===== src/rtl/decoder_scan_sequencer.sv =====
// Round-robin scan driver for a 2-to-4 active-low decoder. The address only
// moves while enable is high (unless BLANK=0), so decoder outputs never glitch.
module decoder_scan_sequencer #(
  parameter int DWELL = 4,
  parameter int BLANK = 1,
  parameter int CW    = 8
) (
  input  logic       clk,
  input  logic       rst_n,
  input  logic       start,
  input  logic       stop,
  input  logic       one_shot,
  input  logic [3:0] mask,
  output logic       A,
  output logic       B,
  output logic       enable,
  output logic       busy,
  output logic       done
);

  typedef enum logic [1:0] {S_IDLE, S_BLANK, S_DRIVE} state_t;

  localparam logic [CW-1:0] DWELL_LD = CW'(DWELL - 1);
  localparam logic [CW-1:0] BLANK_LD = (BLANK == 0) ? CW'(0) : CW'(BLANK - 1);
  // Every channel is entered through BLANK, or straight into DRIVE when BLANK=0.
  localparam state_t        ENTRY_ST = (BLANK == 0) ? S_DRIVE : S_BLANK;
  localparam logic [CW-1:0] ENTRY_LD = (BLANK == 0) ? DWELL_LD : BLANK_LD;

  state_t        state, n_state;
  logic [CW-1:0] cnt, n_cnt;
  logic [1:0]    idx, n_idx;
  logic [3:0]    mask_q, n_mask;
  logic          os_q, n_os;
  logic          done_ev;
  logic          n_enable, n_busy, n_done;
  logic          above_found;
  logic [1:0]    above_idx;

  function automatic logic [1:0] lowest(input logic [3:0] m);
    lowest = 2'd0;
    for (int i = 3; i >= 0; i--)
      if (m[i]) lowest = 2'(i);
  endfunction

  // Next latched channel strictly above the current one; none found means wrap.
  always_comb begin
    above_found = 1'b0;
    above_idx   = idx;
    for (int i = 0; i < 4; i++)
      if (!above_found && (2'(i) > idx) && mask_q[i]) begin
        above_found = 1'b1;
        above_idx   = 2'(i);
      end
  end

  always_ff @(posedge clk or negedge rst_n) begin
    if (!rst_n) begin
      state  <= S_IDLE;
      cnt    <= '0;
      idx    <= 2'd0;
      mask_q <= 4'd0;
      os_q   <= 1'b0;
      enable <= 1'b1;
      busy   <= 1'b0;
      done   <= 1'b0;
    end else begin
      state  <= n_state;
      cnt    <= n_cnt;
      idx    <= n_idx;
      mask_q <= n_mask;
      os_q   <= n_os;
      enable <= n_enable;
      busy   <= n_busy;
      done   <= n_done;
    end
  end

  always_comb begin
    n_state = state;
    n_cnt   = cnt;
    n_idx   = idx;
    n_mask  = mask_q;
    n_os    = os_q;
    done_ev = 1'b0;
    if (stop) begin
      n_state = S_IDLE;
      n_cnt   = '0;
    end else begin
      case (state)
        S_IDLE:
          if (start && (mask != 4'd0)) begin
            n_mask  = mask;
            n_os    = one_shot;
            n_idx   = lowest(mask);
            n_state = ENTRY_ST;
            n_cnt   = ENTRY_LD;
          end
        S_BLANK:
          if (cnt == '0) begin
            n_state = S_DRIVE;
            n_cnt   = DWELL_LD;
          end else begin
            n_cnt = cnt - 1'b1;
          end
        S_DRIVE:
          if (cnt != '0) begin
            n_cnt = cnt - 1'b1;
          end else if (above_found) begin
            n_idx   = above_idx;
            n_state = ENTRY_ST;
            n_cnt   = ENTRY_LD;
          end else if (os_q) begin
            n_state = S_IDLE;
            n_cnt   = '0;
            done_ev = 1'b1;
          end else if (mask != 4'd0) begin
            // Continuous wrap: the live mask is picked up only here.
            n_mask  = mask;
            n_idx   = lowest(mask);
            n_state = ENTRY_ST;
            n_cnt   = ENTRY_LD;
          end else begin
            n_state = S_IDLE;
            n_cnt   = '0;
          end
        default: begin
          n_state = S_IDLE;
          n_cnt   = '0;
        end
      endcase
    end
  end

  always_comb begin
    n_enable = (n_state != S_DRIVE);
    n_busy   = (n_state != S_IDLE);
    n_done   = done_ev;
  end

  assign A = idx[1];
  assign B = idx[0];

endmodule


===== config.mk =====
export PLATFORM = ihp-sg13g2
export DESIGN_NAME = decoder_scan_sequencer
export DESIGN_NICKNAME = d
export VERILOG_FILES = /design/src/rtl/decoder_scan_sequencer.sv
export SDC_FILE = /design/constraint.sdc
export NUM_CORES = 1
export LEC_CHECK = 0
export ABC_AREA = 1
export BUFFER_PORTS_ARGS = -buffer_cell sg13g2_buf_4
export CORE_AREA = 35 35 98 101
export DETAILED_ROUTE_END_ITERATION = 12
export DIE_AREA = 0 0 133 136
export PLACE_DENSITY = 0.72
export SLEW_MARGIN = 40
export SYNTH_ARGS = -nofsm -noshare
export SYNTH_HDL_FRONTEND = slang
export SYNTH_SLANG_ARGS = --single-unit

===== constraint.sdc =====
create_clock -name clk -period 0.9 [get_ports clk]
set_clock_uncertainty 0.05 [all_clocks]
set_input_delay 0.045 -clock clk [delete_from_list [all_inputs] [get_ports clk]]
set_output_delay 0.045 -clock clk [all_outputs]
set_load 0.01 [all_outputs]

==> results.ini, run 1 <==
[logic_synthesis]
yosys.cell_types.count = 19
synth_area_leaders = dfrbpq_1 (49%), nand2_1 (14%), o21ai_1 (6.8%), inv_1 (5.5%), nor2_1 (5.0%)
synth_warnings = 1
ys_ff_latch = 19
synth_cells = 137
seq_area_frac_synth_pct = 49.47
syn_avg_cell_area_um2 = 13.73
synthFlopType = dfrbpq_1
synth.cell_area_um2 = 1882
synth_top_area_share_pct = 49.47
synth_largest_area_cell = dfrbpq_1
syn_nets = 146

[global_route]
gr-total-overflow = 0
grt_pass1_wl_mm = 6.588
grt_pass1_vias = 1118
antenna_found_initial = 0
gr-usage-all-layers_pct = 3.254
grt_max_degree = 9

[detailed_routing]
viasPerCell = 5.251
drc = 0
vias = 1150
postRouteWirelength_mm = 4.277
drt_iter0_drc = 76
final_antenna_net_count = 0
wl_metal3_mm = 1.771
firstDrtPassIters = 4
metal4_length_um = 145
wl_metal2_mm = 2.360
wire_per_inst_um = 19.53

[floorplanning]
die_y_um = 136
num_rows = 16
io_pins = 14
start_util_pct = 49.48
n_tap_cell = 0
die-area_um2 = 18090
fp.dieW_um = 133
coreArea_um2 = 3803

[worst_hold_path]
min_path_type = in2reg

[sta]
layout_setup_ws_ns = -0.1890
period_minus_slack_ns = 1.089
maxSlewHeadroom_pct = 89.50
final-hold-violation-count = 0
rsz0062_at_grt = yes
drv_fanout = 0
setup_viol = 18
finalSetupTns_ns = -2.602
tightest_slew_ns = 0.2633
fmax_ghz = 0.9183
whs_ns = 0.03064
fin_crit_sh_pct = 121.0
slew_violations = 0

[clock_network]
cts_root_buffer = buf_2
cts_tree = built
clk_latency_ns = 0.20
clkTransAtPathRegs_ns = 0.07
clock_path_buffers = 2
cts_buffers = 5
htreeDepth = 2
numClockSinks = 19

[setup_path]
arrival_ns = 1.14
cp_cell_sequence = nor2_2 -> nand4_1 -> buf_4 -> nor2_2 -> nor2_2 -> nor2_2 -> nand2_2 -> nand2_1 -> nand2_1
rr_startpoint = cnt[1]
worstSetupStartpointType = flop
crit_path_max_fanout = 5
cpPeakStageDelay_ns = 0.20
critical-path-slowest-cell = dfrbpq_2
r2r-end = mask_q[1]
endpoint = mask_q[1]
critPathLaunch = cnt[1]
worst-setup-path-type = reg2reg
crit_path_frequent_cell = nor2_2
reg2regPathDepth = 9
crit_path_end_kind = flop
r2r_slack_ns = -0.19
critPathRequiredTime_ns = 0.95

[layout]
final_cell_mix = buf_1 (54), nand2_1 (22), inv_1 (19), nand2_2 (15)
utilization_pct = 72.14
final_area_um2 = 2743
area_delta_synth_final_pct = 45.81
antenna_cells = 0
final_layout_size_suffix_gt1_share_pct = 29.22
fin_nets = 227
nFillCells = 175
mostFrequentLayoutCell = buf_1

[run_status]
violations = negative setup slack
status = complete, but fails checks

[place]
gp_congestion = 0.4818
placed_area_um2 = 2473
portBuffers = 13
post-dp-hpwl_mm = 3.241

[power]
pwr-share-comb_pct = 50.0
powerDensity_nw_per_um2 = 1489
clockPowerShare_pct = 8.0
p_int_mw = 2.687
p_leak_nw = 85.20
p_seq_share_pct = 42.0
power.total_mw = 4.086
peakVddDrop_v = 0.009882
p_sw_share_pct = 34.22
switching_power_mw = 1.398

[run]
drv_cap = 0

[critical path: cells and delay by family (launching register included)]
family	cells	cell delay [ns]
flip-flops	1	0.20
AND/OR/NAND/NOR	8	0.64
buffers and inverters	1	0.11
[power by group through the flow]
| stage | clock (mW) | sequential [mW] | combinational [mW] |
|---|---|---|---|
| CTS | 0.338 | 1.70 | 1.86 |
| finish | 0.328 | 1.72 | 2.04 |
| global placement | 0 | 1.70 | 1.57 |
| detailed placement | 0 | 1.72 | 1.63 |
| floorplan | 0 | 1.71 | 0.843 |
| global route | 0.365 | 1.74 | 2.24 |
[layer usage]
layer	up-vias	share of wire, %	GRT usage, %
Metal1	613	-	-
Metal2	507	55	8.342
Metal3	30	41	5.062
Metal4	0	3.4	0
Metal5	-	0	0
[sequential cells by signal, summed over array words and instances, names as in the netlist]
name and cells:
idx 2, enable 1, os_q 1, done 1
busy 1, cnt 8, mask_q 3, state 2
[cell families after synthesis]
family                 synth area share [%]
AO/OA/AOI/OAI                         9.643
AND/OR/NAND/NOR                       32.30
XOR/XNOR                              2.314
flip-flops                            49.47
buffers and inverters                 6.268
[final cells by class]
type	instances	area [µm²]	area share, %
Timing Repair Buffer	74	682.2	24.87
Multi-Input combinational cell	97	934.4	34.06
Inverter	21	119.8	4.365
Clock inverter	1	5.443	0.1984
Sequential cell	19	941.7	34.33
Clock buffer	7	59.88	2.183
[cells in the mapped netlist, types with 2 or more instances]
master,number
nand2_1,36
dfrbpq_1,19
inv_1,19
o21ai_1,14
nor2_1,13
nand3_1,9
a21oi_1,6
nor3_1,5
nor2_2,4
inv_2,2
xnor2_1,2
[timing repair]
| action | 4_1_cts | 5_1_grt |
|---|---|---|
| hold buffers | 2 | 0 |
| gates resized for setup | 17 | 16 |
| setup buffers | 5 | 1 |
| hold endpoints to repair | 4 | 0 |
| endpoints found under the setup margin | 19 | 19 |
| pin swaps | 7 | 4 |
[metrics by stage]
stage	std cells	setup WS, ns
5_1_grt	219	-0.2581
3_3_place_gp	203	-0.1388
2_1_floorplan	137	-0.1239
6_report	219	-0.1890
3_5_place_dp	203	-0.2017
4_1_cts	218	-0.1756
[how the worst min path moves through the flow]
stage	startpoint	to	slack, ns	depth (start not counted)
after CTS	start	state[0]	0.02	3
after global placement	one_shot	os_q	0.18	3
after detailed placement	one_shot	os_q	0.18	3
after global routing	start	state[0]	0.02	3
final	start	os_q	0.03	3
after floorplan	rst_n	busy	0.09	0
(Power assumes the default switching activity.)
==> run 2, diff against run 1 <==
--- a/config.mk
+++ b/config.mk
@@ -5,12 +5,11 @@
 export SDC_FILE = /design/constraint.sdc
 export NUM_CORES = 1
 export LEC_CHECK = 0
-export ABC_AREA = 1
 export BUFFER_PORTS_ARGS = -buffer_cell sg13g2_buf_4
 export CORE_AREA = 35 35 98 101
 export DETAILED_ROUTE_END_ITERATION = 12
 export DIE_AREA = 0 0 133 136
-export PLACE_DENSITY = 0.72
+export PLACE_DENSITY = 0.74
 export SLEW_MARGIN = 40
 export SYNTH_ARGS = -nofsm -noshare
 export SYNTH_HDL_FRONTEND = slang
==> run 2 against run 1 <==
The flow still finishes with violations (negative setup slack); wire length shrank 5.2%; synthesized area increased by 2.6%; sequential power about the same; via count fell by 6.5%; cell count fell by 13%; first-iteration DRC count is 25% lower.
==> results.ini, run 2 <==
[run_status]
status = complete, but fails checks
violations = negative setup slack

[clock_network]
clock_path_buffers = 2
clkTransAtPathRegs_ns = 0.06
cts_tree = built
clk_latency_ns = 0.19
htreeDepth = 2
cts_root_buffer = buf_2
numClockSinks = 19
cts_buffers = 5

[place]
dp.cells = 173
post-dp-hpwl_mm = 3.212
portBuffers = 13
gp_congestion = 0.4730

[logic_synthesis]
synthSimpleGateAreaFrac_pct = 22.93
synth_largest_area_cell = dfrbpq_1
yosysMostFrequentCell = dfrbpq_1
synth_top_area_share_pct = 48.22
syn_nets = 124
synth_warnings = 1
synth.cell_area_um2 = 1931
seq_area_frac_synth_pct = 48.22
ys_ff_latch = 19
synth_xor_area_share_pct = 1.504
synth_comb_area_leader = simple AND/OR/NAND/NOR gates
syn_avg_cell_area_um2 = 16.79
ys_top_cells_by_count = dfrbpq_1 (19), o21ai_1 (11)
synthFlopType = dfrbpq_1
yosys.cell_types.count = 24
synth_area_leaders = dfrbpq_1 (48%), mux2_1 (6.6%), o21ai_1 (5.2%), a21oi_1 (4.7%), nand2_1 (3.8%)
synth_cells = 115
muxShareOfSynthArea_pct = 6.579
synth_compound_area_share_pct = 14.38

[setup_path]
worst_path_dominant_cell_family = simple AND/OR/NAND/NOR gates
cpPeakStageDelay_ns = 0.22
crit_path_max_fanout = 3
worst-setup-path-type = reg2reg
critPathRequiredTime_ns = 0.93
worstSetupStartpointType = flop
arrival_ns = 1.14
cp_cell_sequence = or4_1 -> nor2_2 -> a22oi_1 -> nand3b_1 -> mux2_1
crit_path_end_kind = flop
critical-path-slowest-cell = or4_1
cp_num_buf_inv = 0

[detailed_routing]
wl_metal3_mm = 1.484
metal4_length_um = 149
drc = 0
final_antenna_net_count = 0
wire_per_inst_um = 21.22
vias = 1075
viasPerCell = 5.628
drt_iter0_drc = 57
wl_metal2_mm = 2.419
firstDrtPassIters = 4
postRouteWirelength_mm = 4.053

[layout]
nFillCells = 186
final_layout_size_suffix_gt1_share_pct = 23.56
stdcell_count = 191
antenna_cells = 0
area_delta_synth_final_pct = 37.97
ff_latch_area_um2 = 936.2
top_register = cnt
final_cell_mix = buf_1 (48), dfrbpq_1 (16), buf_4 (13), buf_2 (12), o21ai_1 (11)
reg_top3 = cnt x8, mask_q x3
mostFrequentLayoutCell = buf_1
largest_reg_flops = 8
multi_input_area_um2 = 947.1
fin_nets = 199
utilization_pct = 70.04

[sta]
tightest_slew_ns = 0.2271
setup_viol = 18
layout_setup_ws_ns = -0.2091
slew_violations = 0
rsz0062_at_grt = yes
period_minus_slack_ns = 1.109
fin_crit_sh_pct = 123.2
final-hold-violation-count = 0
fmax_ghz = 0.9016
drv_fanout = 0
maxSlewHeadroom_pct = 90.94

[power]
peakVddDrop_v = 0.01592
p_leak_nw = 89.11
powerDensity_nw_per_um2 = 1466

[global_route]
grt_pass1_wl_mm = 6.300
grt_max_degree = 9
gr-total-overflow = 0
grt_pass1_vias = 1061
gr-usage-all-layers_pct = 3.094
antenna_found_initial = 0

[floorplanning]
start_util_pct = 50.76
n_tap_cell = 0
fp.dieW_um = 133
coreArea_um2 = 3803
num_rows = 16
io_pins = 14
die-area_um2 = 18090
die_y_um = 136

[run]
drv_cap = 0

[worst_hold_path]
min_path_type = in2reg

-- run 2: cell count changes after synthesis, sizes merged, moves of 4 or more --
| cell | delta |
|---|---|
| inv | -11 |
| a21oi | +4 |
| nor2 | -6 |
| and2 | +4 |
| nand2 | -27 |
| nand3 | -6 |
| mux2 | +7 |
| a21o | +4 |
-- run 2: layout make-up --
type	instances	share of cell area, %
Clock buffer	7	2.248
Clock inverter	1	0.2044
Inverter	10	2.112
Multi-Input combinational cell	84	35.56
Sequential cell	19	35.15
Timing Repair Buffer	70	24.73
-- run 2: repair_timing --
action	CTS	global route
hold buffers	3	0
endpoints found under the hold margin	6	0
endpoints found under the setup margin	18	19
setup buffers	5	3
gates resized for setup	9	10
pin swaps	9	5
-- run 2: report_power, final --
part | total [mW] | internal, mW | switching, mW
Combinational | 1.89 | 0.950 | 0.944
Sequential | 1.69 | 1.59 | 0.108
Clock | 0.317 | 0.138 | 0.179
-- run 2: worst paths after layout --
kind | startpoint | end | slack [ns] | depth (start not counted)
max in group asynchronous | rst_n | cnt[2] | 0.15 | 3
setup reg to reg | cnt[0] | mask_q[2] | -0.21 | 5
setup / recovery | cnt[0] | mask_q[2] | -0.21 | 5
hold / removal | stop | cnt[0] | 0.04 | 3
hold reg to reg | os_q | done | 0.29 | 2
min in group asynchronous | rst_n | cnt[0] | 0.37 | 2
-- run 2: logic make-up (layout without fill, tap and decap cells) --
| group | after synthesis | after routing |
|---|---|---|
| buf+inv | 12 | 88 |
| compound gates | 28 | 28 |
| flops | 19 | 19 |
| xor+xnor | 2 | 2 |
| simple gates | 47 | 47 |
| mux | 7 | 7 |
-- run 2: worst min-delay path: cells and delay by family --
family,cells,cell delay [ns]
buffers and inverters,1,0.09
AO/OA/AOI/OAI,1,0.08
AND/OR/NAND/NOR,1,0.04
-- run 2: metrics by stage --
step | setup slack [ns] | setup TNS [ns] | area [µm²] | hold slack, ns | power (mW)
floorplan | -0.1986 | -1.204 | 1938 | 0.05200 | 2.647
global placement | -0.1731 | -2.074 | 2406 | 0.1592 | 3.179
detailed placement | -0.2063 | -2.590 | 2406 | 0.1618 | 3.250
CTS | -0.2130 | -2.879 | 2596 | 0.03376 | 3.693
global route | -0.2722 | -3.863 | 2664 | 0.04606 | 4.131
finish | -0.2091 | -2.708 | 2664 | 0.04076 | 3.906
-- run 2: per-layer routing --
| layer | vias up | share of wire [%] | global-route usage (%) |
|---|---|---|---|
| Metal1 | 570 | - | - |
| Metal2 | 476 | 60 | 8.646 |
| Metal3 | 29 | 37 | 4.260 |
| Metal4 | 0 | 3.7 | 0 |
| Metal5 | - | 0 | 0 |
==> run 3, diff against run 2 <==
==> constraint.sdc (replaced) <==
create_clock -name clk -period 1 [get_ports clk]
set_clock_uncertainty 0.05 [all_clocks]
set_input_delay 0.05 -clock clk [delete_from_list [all_inputs] [get_ports clk]]
set_output_delay 0.05 -clock clk [all_outputs]
set_load 0.01 [all_outputs]
==> run 3 against run 2 <==
The flow still finishes with violations (negative setup slack); count of clock-buffer cells in the layout unchanged; register-to-register slack better by 0.096 ns; global-route usage is 0.13 points higher; wire length fell by 3.7%; sequential share of layout area is 1.4 points higher; utilization decreased by 2.8 points; combinational power is 16% lower; sequential power shrank 10%; power is 13% lower; fmax shrank 0.40%; critical endpoint unchanged; largest cell class is now flip-flops and latches.
==> results.ini, run 3 (same netlist as run 2, synthesis figures left out) <==
[layout]
reg_top3 = cnt x8, mask_q x3
top_register = cnt
final_cell_mix = buf_1 (40), dfrbpq_1 (17), buf_4 (13), o21ai_1 (11), inv_1 (11)
largest_reg_flops = 8
antenna_cells = 0
final_layout_size_suffix_gt1_share_pct = 20.44
area_delta_synth_final_pct = 32.52
mostFrequentLayoutCell = buf_1
fin_nets = 189

[detailed_routing]
wl_metal3_mm = 1.533
wl_metal2_mm = 2.275
vias = 1052
final_antenna_net_count = 0
drc = 0
metal4_length_um = 94
wire_per_inst_um = 21.57
postRouteWirelength_mm = 3.904
viasPerCell = 5.812
firstDrtPassIters = 4
drt_iter0_drc = 63

[sta]
fmax_ghz = 0.8980
rsz0062_at_grt = yes
slew_violations = 0
maxSlewHeadroom_pct = 90.73
finalSetupTns_ns = -1.154
setup_viol = 17
final-hold-violation-count = 0
fin_crit_sh_pct = 111.4
drv_fanout = 0
layout_setup_ws_ns = -0.1136
tightest_slew_ns = 0.2323
period_minus_slack_ns = 1.114

[clock_network]
clk_latency_ns = 0.19
clock_path_buffers = 2
cts_buffers = 5
cts_root_buffer = buf_2
numClockSinks = 19
htreeDepth = 2
clkTransAtPathRegs_ns = 0.06
cts_tree = built

[setup_path]
cp_cell_sequence = or4_1 -> nor2_2 -> a22oi_1 -> nand3b_1 -> mux2_1
cpPeakStageDelay_ns = 0.22
worst_path_dominant_cell_family = simple AND/OR/NAND/NOR gates
worstSetupStartpointType = flop
worst-setup-path-type = reg2reg
cp_num_buf_inv = 0
crit_path_end_kind = flop
crit_path_max_fanout = 3
critical-path-slowest-cell = or4_1
arrival_ns = 1.14
critPathRequiredTime_ns = 1.03

[run_status]
violations = negative setup slack
status = complete, but fails checks

[floorplanning]
coreArea_um2 = 3803
start_util_pct = 50.76
n_tap_cell = 0
die_y_um = 136
num_rows = 16
die-area_um2 = 18090
io_pins = 14
fp.dieW_um = 133

[place]
post-dp-hpwl_mm = 3.099
portBuffers = 13
place_ws_ns = -0.09259
gp_congestion = 0.4699

[global_route]
grt_pass1_vias = 1094
antenna_found_initial = 0
grt_pass1_wl_mm = 6.451
grt_max_degree = 9
gr-usage-all-layers_pct = 3.221
gr-total-overflow = 0

[run]
drv_cap = 0

[power]
peakVddDrop_v = 0.01009
powerDensity_nw_per_um2 = 1325
p_leak_nw = 92.86

[worst_hold_path]
min_path_type = in2reg

run 3: report_power, final:
part / switching [mW] / total, mW / internal, mW
clock network: 0.161 / 0.285 / 0.125
registers: 0.0947 / 1.52 / 1.43
logic: 0.791 / 1.58 / 0.794
total: 1.05 / 3.39 / 2.34
run 3: final cells by class:
class / count / area, µm²
Timing Repair Buffer: 60 / 582.4
Clock inverter: 1 / 5.443
Inverter: 10 / 54.43
Multi-Input combinational cell: 84 / 921.7
Fill cell: 193 / 1245
Clock buffer: 7 / 59.88
Sequential cell: 19 / 934.4
run 3: worst min-delay path, cell delays in order:
cell,delay [ns]
buf_4,0.09
nor3_1,0.04
a21o_1,0.07
run 3: timing repair:
action	in CTS	in global routing
endpoints found under the hold margin	6	0
endpoints found under the setup margin	16	18
gates resized for setup	5	9
hold buffers	3	0
pin swaps	8	3
setup buffers	1	1
run 3: metrics by stage:
stage	instance area, µm²	total power, mW	utilization, %	std cells	hold WS (ns)
after floorplan	1932	2.371	-	115	0.05700
after global placement	2361	2.820	62.07	168	0.1643
after detailed placement	2361	2.881	62.07	168	0.1677
after CTS	2502	3.201	65.79	180	0.02787
after global routing	2558	3.611	67.27	181	0.02708
final	2558	3.390	67.27	181	0.04294
run 3: path summary, 6_finish.rpt:
| path | startpoint | endpoint | slack [ns] | depth (start not counted) |
|---|---|---|---|---|
| worst max-delay path | cnt[4] | mask_q[2] | -0.11 | 5 |
| worst min-delay path | stop | cnt[0] | 0.04 | 3 |
| max in group asynchronous | rst_n | cnt[5] | 0.24 | 3 |
| min in group asynchronous | rst_n | cnt[0] | 0.36 | 2 |
| worst max register to register | cnt[4] | mask_q[2] | -0.11 | 5 |
| worst min register to register | os_q | done | 0.28 | 2 |
run 3: routing by layer:
layer	up-vias	share of wire, %	GRT usage, %
Metal3	21	39	5.042
Metal1	551	-	-
Metal2	480	58	8.215
Metal4	0	2.4	0
Metal5	-	0	0
